==> src/rtl/hazard_ctl_pkg.sv <==
// Shared types and constants for the hazard_ctl pipeline sequencer.
package hazard_ctl_pkg;

    localparam int HAZ_REG_AW_DEF = 3;
    localparam int HAZ_CNT_W_DEF  = 16;

    typedef enum logic [1:0] {
        RUN   = 2'd0,
        MWAIT = 2'd1,
        HALT  = 2'd2
    } hazState_t;

    typedef struct packed {
        logic pcWrtEn;
        logic fdWrtEn;
        logic fdFlush;
        logic dxWrtEn;
        logic dxBubble;
        logic xmWrtEn;
        logic mwBubble;
        logic halted;
    } pipeCtl_t;

    // Canned control words; CTL_RUN doubles as the value driven while in reset.
    localparam pipeCtl_t CTL_RUN   = '{1'b1, 1'b1, 1'b0, 1'b1, 1'b0, 1'b1, 1'b0, 1'b0};
    localparam pipeCtl_t CTL_MWAIT = '{1'b0, 1'b0, 1'b0, 1'b0, 1'b0, 1'b0, 1'b1, 1'b0};
    localparam pipeCtl_t CTL_HALT  = '{1'b0, 1'b0, 1'b0, 1'b0, 1'b0, 1'b0, 1'b0, 1'b1};

endpackage

==> src/rtl/hazard_ctl_haz_match.sv <==
// Combinational compare of the decode instruction's sources against one producer stage.
module haz_match
    import hazard_ctl_pkg::*;
#(
    parameter int REG_AW = HAZ_REG_AW_DEF
) (
    input  logic [REG_AW-1:0] rsD_i,
    input  logic [REG_AW-1:0] rtD_i,
    input  logic              rsUsedD_i,
    input  logic              rtUsedD_i,
    input  logic              regWrt_i,
    input  logic [REG_AW-1:0] wrtReg_i,
    output logic              hit_o
);

    logic rsHit;
    logic rtHit;

    assign rsHit = rsUsedD_i & (rsD_i == wrtReg_i);
    assign rtHit = rtUsedD_i & (rtD_i == wrtReg_i);
    assign hit_o = regWrt_i & (rsHit | rtHit);

endmodule

==> src/rtl/hazard_ctl.sv <==
// Pipeline sequencer: flop enables/bubbles from hazards, redirects, memory waits and halt.
// HAZ_FWD_EN defined: forwarding core, stall only on load-use; undefined: stall on any X/M producer.
module hazard_ctl
    import hazard_ctl_pkg::*;
#(
    parameter int REG_AW = HAZ_REG_AW_DEF,
    parameter int CNT_W  = HAZ_CNT_W_DEF
) (
    input  logic              clk,
    input  logic              rst,
    input  logic [REG_AW-1:0] rsD,
    input  logic [REG_AW-1:0] rtD,
    input  logic              rsUsedD,
    input  logic              rtUsedD,
    input  logic              regWrtX,
    input  logic              readEnX,
    input  logic [REG_AW-1:0] wrtRegX,
    input  logic              regWrtM,
    input  logic [REG_AW-1:0] wrtRegM,
    input  logic              redirX,
    input  logic              imemStall,
    input  logic              memReqM,
    input  logic              memDoneM,
    input  logic              haltW,
    output logic              pcWrtEn,
    output logic              fdWrtEn,
    output logic              fdFlush,
    output logic              dxWrtEn,
    output logic              dxBubble,
    output logic              xmWrtEn,
    output logic              mwBubble,
    output logic              halted,
    output logic [CNT_W-1:0]  stallCnt
);

    hazState_t        state_q, state_d;
    logic [CNT_W-1:0] stallCnt_q, stallCnt_d;
    pipeCtl_t         ctl;
    logic             hitX;
    logic             hazard;
    logic             memWait;

    assign memWait = memReqM & ~memDoneM;

    haz_match #(.REG_AW(REG_AW)) uMatchX (
        .rsD_i     (rsD),
        .rtD_i     (rtD),
        .rsUsedD_i (rsUsedD),
        .rtUsedD_i (rtUsedD),
        .regWrt_i  (regWrtX),
        .wrtReg_i  (wrtRegX),
        .hit_o     (hitX)
    );

`ifdef HAZ_FWD_EN
    logic unusedM;
    assign unusedM = ^{regWrtM, wrtRegM};
    assign hazard  = readEnX & hitX;
`else
    logic hitM;
    logic unusedLd;
    assign unusedLd = readEnX;

    haz_match #(.REG_AW(REG_AW)) uMatchM (
        .rsD_i     (rsD),
        .rtD_i     (rtD),
        .rsUsedD_i (rsUsedD),
        .rtUsedD_i (rtUsedD),
        .regWrt_i  (regWrtM),
        .wrtReg_i  (wrtRegM),
        .hit_o     (hitM)
    );

    assign hazard = hitX | hitM;
`endif

    always_ff @(posedge clk or negedge rst) begin
        if (!rst) begin
            state_q    <= RUN;
            stallCnt_q <= '0;
        end else begin
            state_q    <= state_d;
            stallCnt_q <= stallCnt_d;
        end
    end

    // A held redirect under MWAIT is naturally acted on once memWait drops.
    always_comb begin
        state_d    = state_q;
        stallCnt_d = stallCnt_q;
        ctl        = CTL_RUN;

        case (state_q)
            HALT: begin
                ctl = CTL_HALT;
            end
            default: begin
                if (memWait) begin
                    ctl = CTL_MWAIT;
                end else if (redirX) begin
                    ctl.fdFlush  = 1'b1;
                    ctl.dxBubble = 1'b1;
                end else if (hazard) begin
                    ctl.pcWrtEn  = 1'b0;
                    ctl.fdWrtEn  = 1'b0;
                    ctl.dxBubble = 1'b1;
                end else if (imemStall) begin
                    ctl.pcWrtEn = 1'b0;
                    ctl.fdFlush = 1'b1;
                end

                if (haltW) begin
                    state_d = HALT;
                end else if (memWait) begin
                    state_d = MWAIT;
                end else begin
                    state_d = RUN;
                end
            end
        endcase

        if ((state_q != HALT) && !ctl.pcWrtEn && (stallCnt_q != {CNT_W{1'b1}})) begin
            stallCnt_d = stallCnt_q + CNT_W'(1);
        end

        if (!rst) begin
            ctl = CTL_RUN;
        end
    end

    assign pcWrtEn  = ctl.pcWrtEn;
    assign fdWrtEn  = ctl.fdWrtEn;
    assign fdFlush  = ctl.fdFlush;
    assign dxWrtEn  = ctl.dxWrtEn;
    assign dxBubble = ctl.dxBubble;
    assign xmWrtEn  = ctl.xmWrtEn;
    assign mwBubble = ctl.mwBubble;
    assign halted   = ctl.halted;
    assign stallCnt = stallCnt_q;

endmodule

==> config.mk <==
export PLATFORM = ihp-sg13g2
export DESIGN_NAME = hazard_ctl
export DESIGN_NICKNAME = d
export VERILOG_FILES = /design/src/rtl/hazard_ctl_pkg.sv /design/src/rtl/hazard_ctl_haz_match.sv /design/src/rtl/hazard_ctl.sv
export SDC_FILE = /design/constraint.sdc
export NUM_CORES = 1
export LEC_CHECK = 0
export BUFFER_PORTS_ARGS = -buffer_cell sg13g2_buf_4
export CORE_UTILIZATION = 40
export DETAILED_ROUTE_END_ITERATION = 8
export GPL_TIMING_DRIVEN = 0
export MAX_ROUTING_LAYER = Metal4
export PLACE_DENSITY = 0.68
export SLEW_MARGIN = 20
export SYNTH_ARGS = -nofsm -noshare
export SYNTH_HDL_FRONTEND = slang
export SYNTH_HIERARCHICAL = 1
export SYNTH_SLANG_ARGS = --single-unit
==> constraint.sdc <==
create_clock -name clk -period 1.9 [get_ports clk]
set_input_delay 0.19 -clock clk [delete_from_list [all_inputs] [get_ports clk]]
set_output_delay 0.19 -clock clk [all_outputs]
set_load 0.02 [all_outputs]
---- Word level (Yosys, flattened, before mapping) ----
Index checks and enable logic that the tools add are counted.
storage, ports and cells
  register bits ........................... 18
  input port bits ......................... 24
cells by class
  $add $sub $neg .......................... 1
  equal/unequal tests ..................... 7
  muxes and demuxes ....................... 17
  bitwise logic cells ..................... 11
  reductions and logical operators ........ 3
operators by type and width
  cell                     count
  $add A16 B1 Y16 const B  1
  $mux W8                  2
  $ne A16 B16 Y1 const B   1
  $eq A3 B3 Y1             4
  $mux W1                  11
  $and A1 B1 Y1            7
  $mux W3                  2
  $mux W2                  2
  $or A1 B1 Y1             3
  $eq A2 B2 Y1 const B     1
  $logic_and A1 B1 Y1      2
  $ne A2 B2 Y1 const B     1
  $logic_not A1 Y1         1
  $not A1 Y1               1

---- Longest topological paths before layout ----
Gate-level depths: netlist of the first run.
  word-level depth ........................ 12
  mapped depth ............................ 8

---- Modules after synthesis ----
Netlist of the first run, hierarchy kept.
modules (own cells, without submodules)
  module      instances  cells each  area an instance (um^2)
  hazard_ctl  1          94          1632.9
  haz_match   2          10          123.4

---- Least setup slack after synthesis of the first run ----
No wires, ideal clock.
  path type ............................... input to register
  from .................................... input rtD[2]
  to ...................................... register stallCnt_q[12] (netlist: stallCnt[12])
  setup time .............................. 0.119 ns
  arrival time ............................ 1.130 ns
  setup slack ............................. 0.651 ns
  stages .................................. 8
  path through ............................ xnor2_1 nand4_1 a21oi_1 or3_1 a21oi_1 nor2_2 nand4_1 mux2_1
between the ends
  cells in the longest elaborated chain, start to end .. 12
  elaborated cells between the ends (all ways) .. 16
ends and longest elaborated chain
  element                            RTL line                    text
  start, declared                    hazard_ctl.sv:12            input logic [REG_AW-1:0] rtD,
  $eq A3 B3 Y1                       hazard_ctl_haz_match.sv:20  assign rtHit = rtUsedD_i & (rtD_i == wrtReg_i);
  $and A1 B1 Y1                      hazard_ctl_haz_match.sv:20
  $or A1 B1 Y1                       hazard_ctl_haz_match.sv:21  assign hit_o = regWrt_i & (rsHit | rtHit);
  $and A1 B1 Y1                      hazard_ctl_haz_match.sv:21
  via hitX                           hazard_ctl.sv:39            logic hitX;
  $or A1 B1 Y1                       hazard_ctl.sv:74            assign hazard = hitX | hitM;
  $mux W1                            hazard_ctl.sv:103           end else if (hazard) begin
  $mux W2                            hazard_ctl.sv:100           end else if (redirX) begin
  $mux W3                            hazard_ctl.sv:98            if (memWait) begin
  $mux W8                            hazard_ctl.sv:93            case (state_q)
  $logic_not A1 Y1                   hazard_ctl.sv:122           if ((state_q != HALT) && !ctl.pcWrtEn && (stallCnt_q != {CNT_W{1'b1}})) begin
  $logic_and A1 B1 Y1 (2 in series)  hazard_ctl.sv:122
  end signal, assigned               hazard_ctl.sv:83            stallCnt_q <= stallCnt_d;
  end, declared                      hazard_ctl.sv:37            logic [CNT_W-1:0] stallCnt_q, stallCnt_d;
The timed path passes the listed nets, and every way through them passes these cells.
A chain may end at the register's enable or synchronous reset.

---- Worst setup path after layout of the first run ----
Ends and elaborated chain as after synthesis.

==> flow_summary_export.csv, run 1 <==
group,metric,value,unit
yosys,synth_area,1880,µm²
sta,slew_headroom,90.2,%
sta,period_needed,1.34,ns
worst_setup_path,cp.arrival,1.41,ns
floorplanning,dieArea,10700,µm²
cts,cts_buffers,5,
place,place_hpwl,3380,µm
pwr,ir_worst_vdd,1.21,mV
worst_hold_path,hold_class,"in2reg",
yosys,synth_warnings,5,
detailed_routing,drc,0,
yosys,ys_types,23,
pwr,finalPower,0.729,mW
global_route,antenna_found_initial,0,
pwr,power.switching,0.122,mW
detailed_routing,drt-vias-per-instance,5.63,
floorplanning,core-area,4380,µm²
floorplanning,dieHeight,104,µm
worst_setup_path,crit_type,"in2reg",
finish,n_antenna_cell,0,
pwr,sequentialPowerShare,69.8,%
place,port_buffers,46,
sta,setup_viol,0,
yosys,syn_inst,114,
finish,drive_gt1_share,30.8,%
worst_setup_path,endpoint_kind,"flop",
worst_setup_path,crit_required,1.97,ns
cts,cts_sinks,18,
yosys,syn_nets,138,
sta,slew_viol_final,0,
floorplanning,start_util,42.9,%
yosys,syn_avg_cell_area,16.5,µm²
place,place_congestion,0.706,
global_route,grt_pass1_wl,6790,µm
pwr,internal_power,0.607,mW
cts,clock_latency,0.19,ns
yosys,yosysSeqAreaShare,46.9,%
sta,worst_slew_pin_slew,0.246,ns
cts,post_cts_resized,0,
worst_setup_path,cp_slowest_cell,"buf_1",
cts,cts_tree,"built",
worst_setup_path,critPathTopFamily,"simple AND/OR/NAND/NOR gates",
yosys,synth.top_cells.by_area,"dfrbpq_1 (47%), xnor2_1 (14%), a21oi_1 (4.8%)",
global_route,grt_max_degree,9,
sta,hold_viol,0,
status,outcome,"completed",
cts,cts_root_buf,"buf_2",
cts,hold_buffers,0,
yosys,synth_top_flop_cell,"dfrbpq_1",
pwr,leakage,129,nW
worst_setup_path,crit_buf_inv,2,
global_route,gr-total-overflow,0,
finish,fillCellCount,232,
detailed_routing,wl_per_cell,23.4,µm
worst_setup_path,startpoint_type,"primary input",
pwr,swShare,16.7,%
floorplanning,io_pins,48,
yosys,yosysTopAreaCellShare,46.9,%
sta,tns,0,ns
detailed_routing,wl,4020,µm
sta,drv_fanout,0,
floorplanning,rows,17,
global_route,track_usage,7.88,%
sta,fin_skew,0.0116,ns
pwr,pwr-share-comb,11.1,%
yosys,yosysTopAreaCell,"dfrbpq_1",
worst_setup_path,crit_chain,"buf_4 -> xnor2_1 -> nand4_1 -> a21oi_1 -> or3_1 -> a21oi_1 -> nor2_2 -> buf_1 -> nand4_1 -> mux2_1",
finish,fin_cells,172,
finish,area_growth,40.4,%
sta,rsz0062_at_grt,"false",
place,dp.cells,165,
global_route,grt_pass1_vias,1079,
detailed_routing,drt-pass1-iter-count,4,
finish,final_net_count,196,
job,drv_cap,0,
sta,fmax,746,MHz
cts,htreeDepth,2,
pwr,clockPowerShare,19.1,%
cts,clockBufferDepth,2,
worst_setup_path,path_max_fanout,8,
cts,cts_setup_buffers,0,
detailed_routing,first_iter_violations,43,
finish,final_util,60.3,%
detailed_routing,via_count,968,
cts,clk_pin_slew,0.06,ns
detailed_routing,drt.antenna.violating_nets,0,
worst_setup_path,crit_path_max_incr_delay,0.16,ns
floorplanning,fp.dieW,104,µm
yosys,synthTopCellsByCount,"dfrbpq_1 (18), xnor2_1 (18), a21oi_1 (10)",
pwr,cellPowerDensity,276,nW/µm²
floorplanning,taps,0,
yosys,synth_seq_cells,18,
sta,post-route-period-util,70.6,%
==> power by group through the flow <==
stage	Clock [mW]	Combinational [mW]	Sequential (mW)
after global placement	0	0.0781	0.517
after detailed placement	0	0.0816	0.518
after floorplan	0	0.0273	0.519
after global routing	0.162	0.0888	0.508
after CTS	0.145	0.0820	0.509
final	0.139	0.0808	0.509
==> final cells by class <==
type | count | area (µm²) | area share [%]
clock inverter | 2 | 10.9 | 0.412
timing repair buffer | 51 | 704 | 26.7
inverter | 5 | 27.2 | 1.03
buffer | 1 | 7.26 | 0.275
clock buffer | 5 | 45.4 | 1.72
multi-input combinational | 90 | 963 | 36.5
sequential | 18 | 882 | 33.4
==> worst paths after layout <==
| check | from | end | slack [ns] | cells after the start |
|---|---|---|---|---|
| worst max-delay path | rtD[2] | stallCnt[12]$_DFFE_PN0P_ | 0.56 | 10 |
| worst min-delay path | haltW | state_q[1]$_DFFE_PN0N_ | 0.17 | 2 |
| worst max register to register | stallCnt[1]$_DFFE_PN0P_ | stallCnt[12]$_DFFE_PN0P_ | 0.60 | 6 |
| worst min register to register | stallCnt[10]$_DFFE_PN0P_ | stallCnt[10]$_DFFE_PN0P_ | 0.30 | 1 |
| max in group asynchronous | rst | stallCnt[0]$_DFFE_PN0P_ | 1.30 | 3 |
| min in group asynchronous | rst | stallCnt[3]$_DFFE_PN0P_ | 0.34 | 2 |
==> routing by layer <==
| layer | track usage, % | vias to the layer above | wire [µm] |
|---|---|---|---|
| Metal5 | - | - | 0 |
| Metal3 | 9.33 | 14 | 1880 |
| Metal2 | 13.8 | 432 | 2070 |
| Metal1 | - | 522 | - |
| Metal4 | 0 | 0 | 68 |
==> through the flow <==
stage | setup WS [ns] | instance area (µm²) | hold slack, ns
3_5_place_dp | 0.353 | 2580 | 0.291
4_1_cts | 0.550 | 2640 | 0.165
5_1_grt | 0.391 | 2640 | 0.167
3_3_place_gp | 0.415 | 2550 | 0.285
6_report | 0.559 | 2640 | 0.172
2_1_floorplan | 0.651 | 1880 | 0.287
==> state kept, by name (all words and copies together) (netlist names) <==
register  cells
stallCnt     16
state_q       2
==> worst register-to-register path: stages, from the launching register on <==
cell	delay, ns
dfrbpq_1	0.25
and4_2	0.24
nand3_1	0.14
nor2_2	0.08
buf_1	0.16
nand4_1	0.16
mux2_1	0.16
==> cells by family after synthesis <==
logic type             synth area share (%)
flip-flops                             46.9
multiplexers                           1.93
AND/OR/NAND/NOR                        27.5
buffers and inverters                  1.83
XOR/XNOR                               15.4
AO/OA/AOI/OAI                          6.37
==> cell usage in the layout (no fill, tap or decap), types with 6 or more instances in the layout <==
master	n
buf_4	46
xnor2_1	18
dfrbpq_1	18
a21oi_1	10
nor2_1	9
nand3_1	9
and2_1	9
nand4_1	8
inv_1	7
buf_1	6
No activity file was read; power rests on OpenSTA's default activity.
==> run 2: changes to the inputs <==
==> constraint.sdc (replaced) <==
create_clock -name clk -period 1.31 [get_ports clk]
set_input_delay 0.131 -clock clk [delete_from_list [all_inputs] [get_ports clk]]
set_output_delay 0.131 -clock clk [all_outputs]
set_load 0.02 [all_outputs]
==> run 2 against run 1 <==
Sequential power rose by 45%. Clock power grew 46%. Power is 45% higher. First-iteration DRC count increased by 23%. Clock-buffer cell count is the same.
==> flow_summary_export.csv, run 2 (synthesized netlist as in run 1, its figures left out) <==
group,metric,value,unit
global_route,antenna_found_initial,0,
sta,slew_viol_final,0,
sta,slew_headroom,90.2,%
cts,post_cts_resized,0,
detailed_routing,drc,0,
sta,post-route-period-util,92.1,%
finish,final_net_count,196,
global_route,gr-total-overflow,0,
detailed_routing,wl,4040,µm
sta,hold_viol,0,
worst_hold_path,hold_class,"in2reg",
worst_setup_path,r2r_slack,0.10,ns
floorplanning,dieArea,10700,µm²
pwr,finalPower,1.06,mW
cts,cts_root_buf,"buf_2",
cts,htreeDepth,2,
floorplanning,core-area,4380,µm²
floorplanning,fp.dieW,104,µm
cts,cts_buffers,5,
worst_setup_path,endpoint_kind,"flop",
worst_setup_path,r2r-end,"stallCnt[12]$_DFFE_PN0P_",
finish,mostFrequentLayoutCells,"buf_4 (47), xnor2_1 (18), dfrbpq_1 (15)",
finish,area_growth,41.7,%
cts,hold_buffers,0,
finish,largest_reg_flops,16,
sta,fin_skew,0.0118,ns
worst_setup_path,timing.rr.start,"stallCnt[1]$_DFFE_PN0P_",
cts,clk_pin_slew,0.06,ns
worst_setup_path,path_max_fanout,8,
cts,cts_setup_buffers,0,
worst_setup_path,crit_type,"reg2reg",
cts,cts_sinks,18,
floorplanning,rows,17,
global_route,grt_pass1_wl,6790,µm
finish,n_antenna_cell,0,
pwr,ir_worst_vdd,3.07,mV
worst_setup_path,crit_required,1.38,ns
finish,mostFrequentLayoutCell,"buf_4",
finish,fin_cells,172,
sta,drv_fanout,0,
detailed_routing,drt-pass1-iter-count,4,
pwr,leakage,127,nW
worst_setup_path,rr_worst_depth,6,
sta,worst_slew_pin_slew,0.246,ns
sta,period_needed,1.21,ns
sta,setup_viol,0,
sta,fmax,829,MHz
floorplanning,start_util,42.9,%
floorplanning,dieHeight,104,µm
global_route,grtUsagemetal4,0,%
detailed_routing,via_count,952,
global_route,grt_use_metal2,13.8,%
global_route,grt.busiest_layer,"Metal2",
floorplanning,io_pins,48,
place,port_buffers,46,
detailed_routing,first_iter_violations,53,
detailed_routing,drt-vias-per-instance,5.53,
job,drv_cap,0,
worst_setup_path,crit_start,"stallCnt[1]$_DFFE_PN0P_",
cts,clockBufferDepth,2,
place,place_congestion,0.706,
place,dp.cells,165,
cts,clock_latency,0.19,ns
pwr,cellPowerDensity,398,nW/µm²
global_route,grt_max_degree,9,
place,place_hpwl,3380,µm
worst_setup_path,crit_path_end,"stallCnt[12]$_DFFE_PN0P_",
floorplanning,taps,0,
sta,rsz0062_at_grt,"false",
worst_setup_path,startpoint_type,"flop",
cts,cts_tree,"built",
status,outcome,"completed",
global_route,gr-usage-metal3,9.33,%
detailed_routing,drt.antenna.violating_nets,0,
global_route,grt_pass1_vias,1079,
detailed_routing,wl_per_cell,23.5,µm
finish,drive_gt1_share,34.3,%
worst_setup_path,cp.arrival,1.28,ns
global_route,track_usage,7.88,%
run 2: cell count changes in the layout (fill, tap and decap cells not counted):
cell      before  now
dfrbpq_2       0    3
buf_4         46   47
a21oi_2        0    2
dfrbpq_1      18   15
a21oi_1       10    8
buf_1          6    5
run 2: worst min-delay path by stage:
| stage | start | cells after the start | slack, ns | end |
|---|---|---|---|---|
| after floorplan | rst | 0 | 0.23 | stallCnt[0]$_DFFE_PN0P_ |
| after global placement | stallCnt[10]$_DFFE_PN0P_ | 1 | 0.29 | stallCnt[10]$_DFFE_PN0P_ |
| after detailed placement | stallCnt[10]$_DFFE_PN0P_ | 1 | 0.29 | stallCnt[10]$_DFFE_PN0P_ |
| after CTS | haltW | 2 | 0.11 | state_q[1]$_DFFE_PN0N_ |
| after global routing | haltW | 2 | 0.11 | state_q[1]$_DFFE_PN0N_ |
| final | haltW | 2 | 0.11 | state_q[1]$_DFFE_PN0N_ |
run 2: power breakdown:
part           internal (mW)  total (mW)  switching, mW
clock                 0.0805       0.203          0.122
sequential             0.734       0.739        0.00479
combinational         0.0668       0.119         0.0522
run 2: metal layers:
metal | share of wire (%) | vias up | routed length, µm
Metal5 | 0 | - | 0
Metal4 | 1.3 | 0 | 52
Metal3 | 46 | 14 | 1870
Metal2 | 52 | 416 | 2110
Metal1 | - | 522 | -
run 2: critical path, stage by stage, from the launching register on:
cell	delay [ns]
dfrbpq_2	0.23
and4_2	0.22
nand3_1	0.13
nor2_2	0.09
buf_4	0.12
nand4_1	0.14
mux2_1	0.16
run 2: cell type report:
| type | instances | area [µm²] |
|---|---|---|
| fill | 233 | 1720 |
| multi-input combinational | 90 | 974 |
| sequential | 18 | 887 |
| timing repair buffer | 51 | 711 |
| clock buffer | 5 | 45.4 |
| inverter | 5 | 27.2 |
| clock inverter | 2 | 10.9 |
| buffer | 1 | 7.26 |
run 2: through the flow:
step / utilization [%] / hold slack, ns / setup WS (ns) / area (µm²) / setup TNS (ns)
2_1_floorplan: - / 0.228 / 0.120 / 1880 / 0
3_3_place_gp: 58.2 / 0.285 / -0.116 / 2550 / -0.541
3_5_place_dp: 59.0 / 0.291 / -0.178 / 2580 / -1.18
4_1_cts: 60.3 / 0.106 / 0.00141 / 2640 / 0
5_1_grt: 60.8 / 0.108 / 0.00884 / 2660 / 0
6_report: 60.8 / 0.112 / 0.103 / 2660 / 0
==> run 3: changes to the inputs <==
--- a/config.mk
+++ b/config.mk
@@ -6,11 +6,13 @@
 export NUM_CORES = 1
 export LEC_CHECK = 0
 export BUFFER_PORTS_ARGS = -buffer_cell sg13g2_buf_4
-export CORE_UTILIZATION = 40
+export CELL_PAD_IN_SITES_DETAIL_PLACEMENT = 1
+export CELL_PAD_IN_SITES_GLOBAL_PLACEMENT = 1
+export CORE_UTILIZATION = 37
 export DETAILED_ROUTE_END_ITERATION = 8
 export GPL_TIMING_DRIVEN = 0
 export MAX_ROUTING_LAYER = Metal4
-export PLACE_DENSITY = 0.68
+export PLACE_DENSITY_LB_ADDON = 0.1
 export SLEW_MARGIN = 20
 export SYNTH_ARGS = -nofsm -noshare
 export SYNTH_HDL_FRONTEND = slang
==> run 3 against run 2 <==
Via count is 1.4% lower. Power grew 6.7%. Routed wire length up 11%. Combinational power is essentially flat. Setup slack lost 0.014 ns. Critical path type is now in2reg. Critical endpoint unchanged. Largest cell class unchanged. Highest routed layer is now Metal3.
==> flow_summary_export.csv, run 3 (synthesized netlist as in run 1, its figures left out) <==
group,metric,value,unit
sta,slew_viol_final,0,
worst_setup_path,rr_worst_depth,6,
detailed_routing,drc,0,
worst_hold_path,min_delay_worst_endpoint,"state_q[1]$_DFFE_PN0N_",
sta,drv_fanout,0,
floorplanning,core-area,4800,µm²
finish,mostFrequentLayoutCells,"buf_4 (52), xnor2_1 (18), dfrbpq_1 (18)",
pwr,cellPowerDensity,419,nW/µm²
job,drv_cap,0,
global_route,grt_pass1_wl,7130,µm
worst_setup_path,crit_type,"in2reg",
sta,hold_slack,0.124,ns
detailed_routing,drt-pass1-iter-count,4,
worst_setup_path,crit_required,1.38,ns
sta,period_needed,1.22,ns
sta,post-route-period-util,93.2,%
worst_setup_path,timing.rr.start,"stallCnt[0]$_DFFE_PN0P_",
worst_hold_path,holdPathStages,2,
worst_setup_path,startpoint_type,"primary input",
worst_setup_path,cp.arrival,1.29,ns
detailed_routing,first_iter_violations,23,
cts,cts_root_buf,"buf_4",
floorplanning,dieHeight,106,µm
finish,final_util,56.2,%
cts,clock_latency,0.18,ns
cts,clockBufferDepth,2,
detailed_routing,drt.antenna.violating_nets,0,
worst_setup_path,r2r-end,"stallCnt[12]$_DFFE_PN0P_",
global_route,grt_pass1_vias,1097,
finish,final_net_count,197,
global_route,antenna_found_initial,0,
status,outcome,"completed",
floorplanning,start_util,39.2,%
floorplanning,fp.dieW,106,µm
worst_hold_path,hold_class,"in2reg",
floorplanning,taps,0,
cts,cts_tree,"built",
place,dp_slack,-0.192,ns
worst_hold_path,min_from,"haltW",
worst_setup_path,r2r_slack,0.11,ns
finish,area_growth,43.6,%
place,port_buffers,46,
sta,fmax,819,MHz
place,dp.cells,165,
pwr,ir_worst_vdd,2.41,mV
sta,fin_ws,0.0894,ns
cts,clk_pin_slew,0.04,ns
finish,largest_reg_flops,16,
floorplanning,io_pins,48,
sta,slew_headroom,91.0,%
cts,cts_buffers,5,
sta,rsz0062_at_grt,"false",
place,place_congestion,0.731,
worst_setup_path,path_max_fanout,8,
pwr,finalPower,1.13,mW
global_route,grt_max_degree,9,
finish,mostFrequentLayoutCell,"buf_4",
cts,htreeDepth,2,
sta,tns,0,ns
detailed_routing,wl,4480,µm
finish,n_antenna_cell,0,
sta,fin_skew,0.00321,ns
worst_setup_path,endpoint_kind,"flop",
sta,setup_viol,0,
finish,fin_cells,173,
sta,hold_viol,0,
detailed_routing,wl_per_cell,25.9,µm
detailed_routing,via_count,939,
place,place_hpwl,3780,µm
global_route,track_usage,8.16,%
floorplanning,rows,18,
cts,cts_sinks,18,
sta,worst_slew_pin_slew,0.225,ns
global_route,gr-total-overflow,0,
finish,drive_gt1_share,32.9,%
place,dpl_cell_area,2580,µm²
detailed_routing,drt-vias-per-instance,5.43,
floorplanning,dieArea,11300,µm²
pwr,leakage,134,nW
finish,stdcell_area,2700,µm²
-- run 3: cell types whose count changed in the layout (fill, tap and decap cells not counted), sizes merged --
cell / delta
buf: +1
-- run 3: timing repair --
| action | 4_1_cts | 5_1_grt |
|---|---|---|
| resized for setup | 1 | 4 |
| setup buffers | 0 | 1 |
| pin swaps | 0 | 4 |
| hold buffers | 0 | 0 |
| setup endpoints to repair | 1 | 8 |
-- run 3: how the worst max path moves through the flow --
stage | cells past startpoint | start | endpoint | slack [ns]
global route | 9 | rtD[2] | stallCnt[2]$_DFFE_PN0P_ | 0.002
global placement | 9 | wrtRegX[0] | stallCnt[12]$_DFFE_PN0P_ | -0.12
finish | 10 | rtD[2] | stallCnt[12]$_DFFE_PN0P_ | 0.09
CTS | 9 | rtD[2] | stallCnt[14]$_DFFE_PN0P_ | 0.001
floorplan | 8 | rtD[2] | stallCnt[12]$_DFFE_PN0P_ | 0.12
detailed placement | 10 | rtD[2] | stallCnt[12]$_DFFE_PN0P_ | -0.19
-- run 3: final cells by class --
| class | instances | area [µm²] |
|---|---|---|
| Timing Repair Buffer | 52 | 719 |
| Inverter | 5 | 27.2 |
| Multi-Input combinational cell | 90 | 982 |
| Fill cell | 325 | 2100 |
| Buffer | 1 | 7.26 |
| Sequential cell | 18 | 882 |
| Clock buffer | 5 | 72.6 |
| Clock inverter | 2 | 10.9 |
-- run 3: per-layer routing --
metal,part of all wire (%),track usage (%),wire [µm],vias to the layer above
Metal2,59,15.5,2650,415
Metal4,0,0,0,0
Metal5,0,-,0,-
Metal1,-,-,-,524
Metal3,41,8.77,1820,0
-- run 3: worst max-delay path: stages --
cell and delay (ns):
buf_4 0.07, xnor2_1 0.09, nand4_1 0.16, a21oi_2 0.12, or3_1 0.13, a21oi_2 0.09, nor2_2 0.09, buf_4 0.13
nand4_1 0.13, mux2_1 0.15
-- run 3: report_power, final --
| group | switching (mW) | total, mW | internal (mW) |
|---|---|---|---|
| clock | 0.124 | 0.269 | 0.145 |
| sequential | 0.00464 | 0.742 | 0.738 |
| combinational | 0.0535 | 0.120 | 0.0668 |
| total | 0.182 | 1.13 | 0.949 |
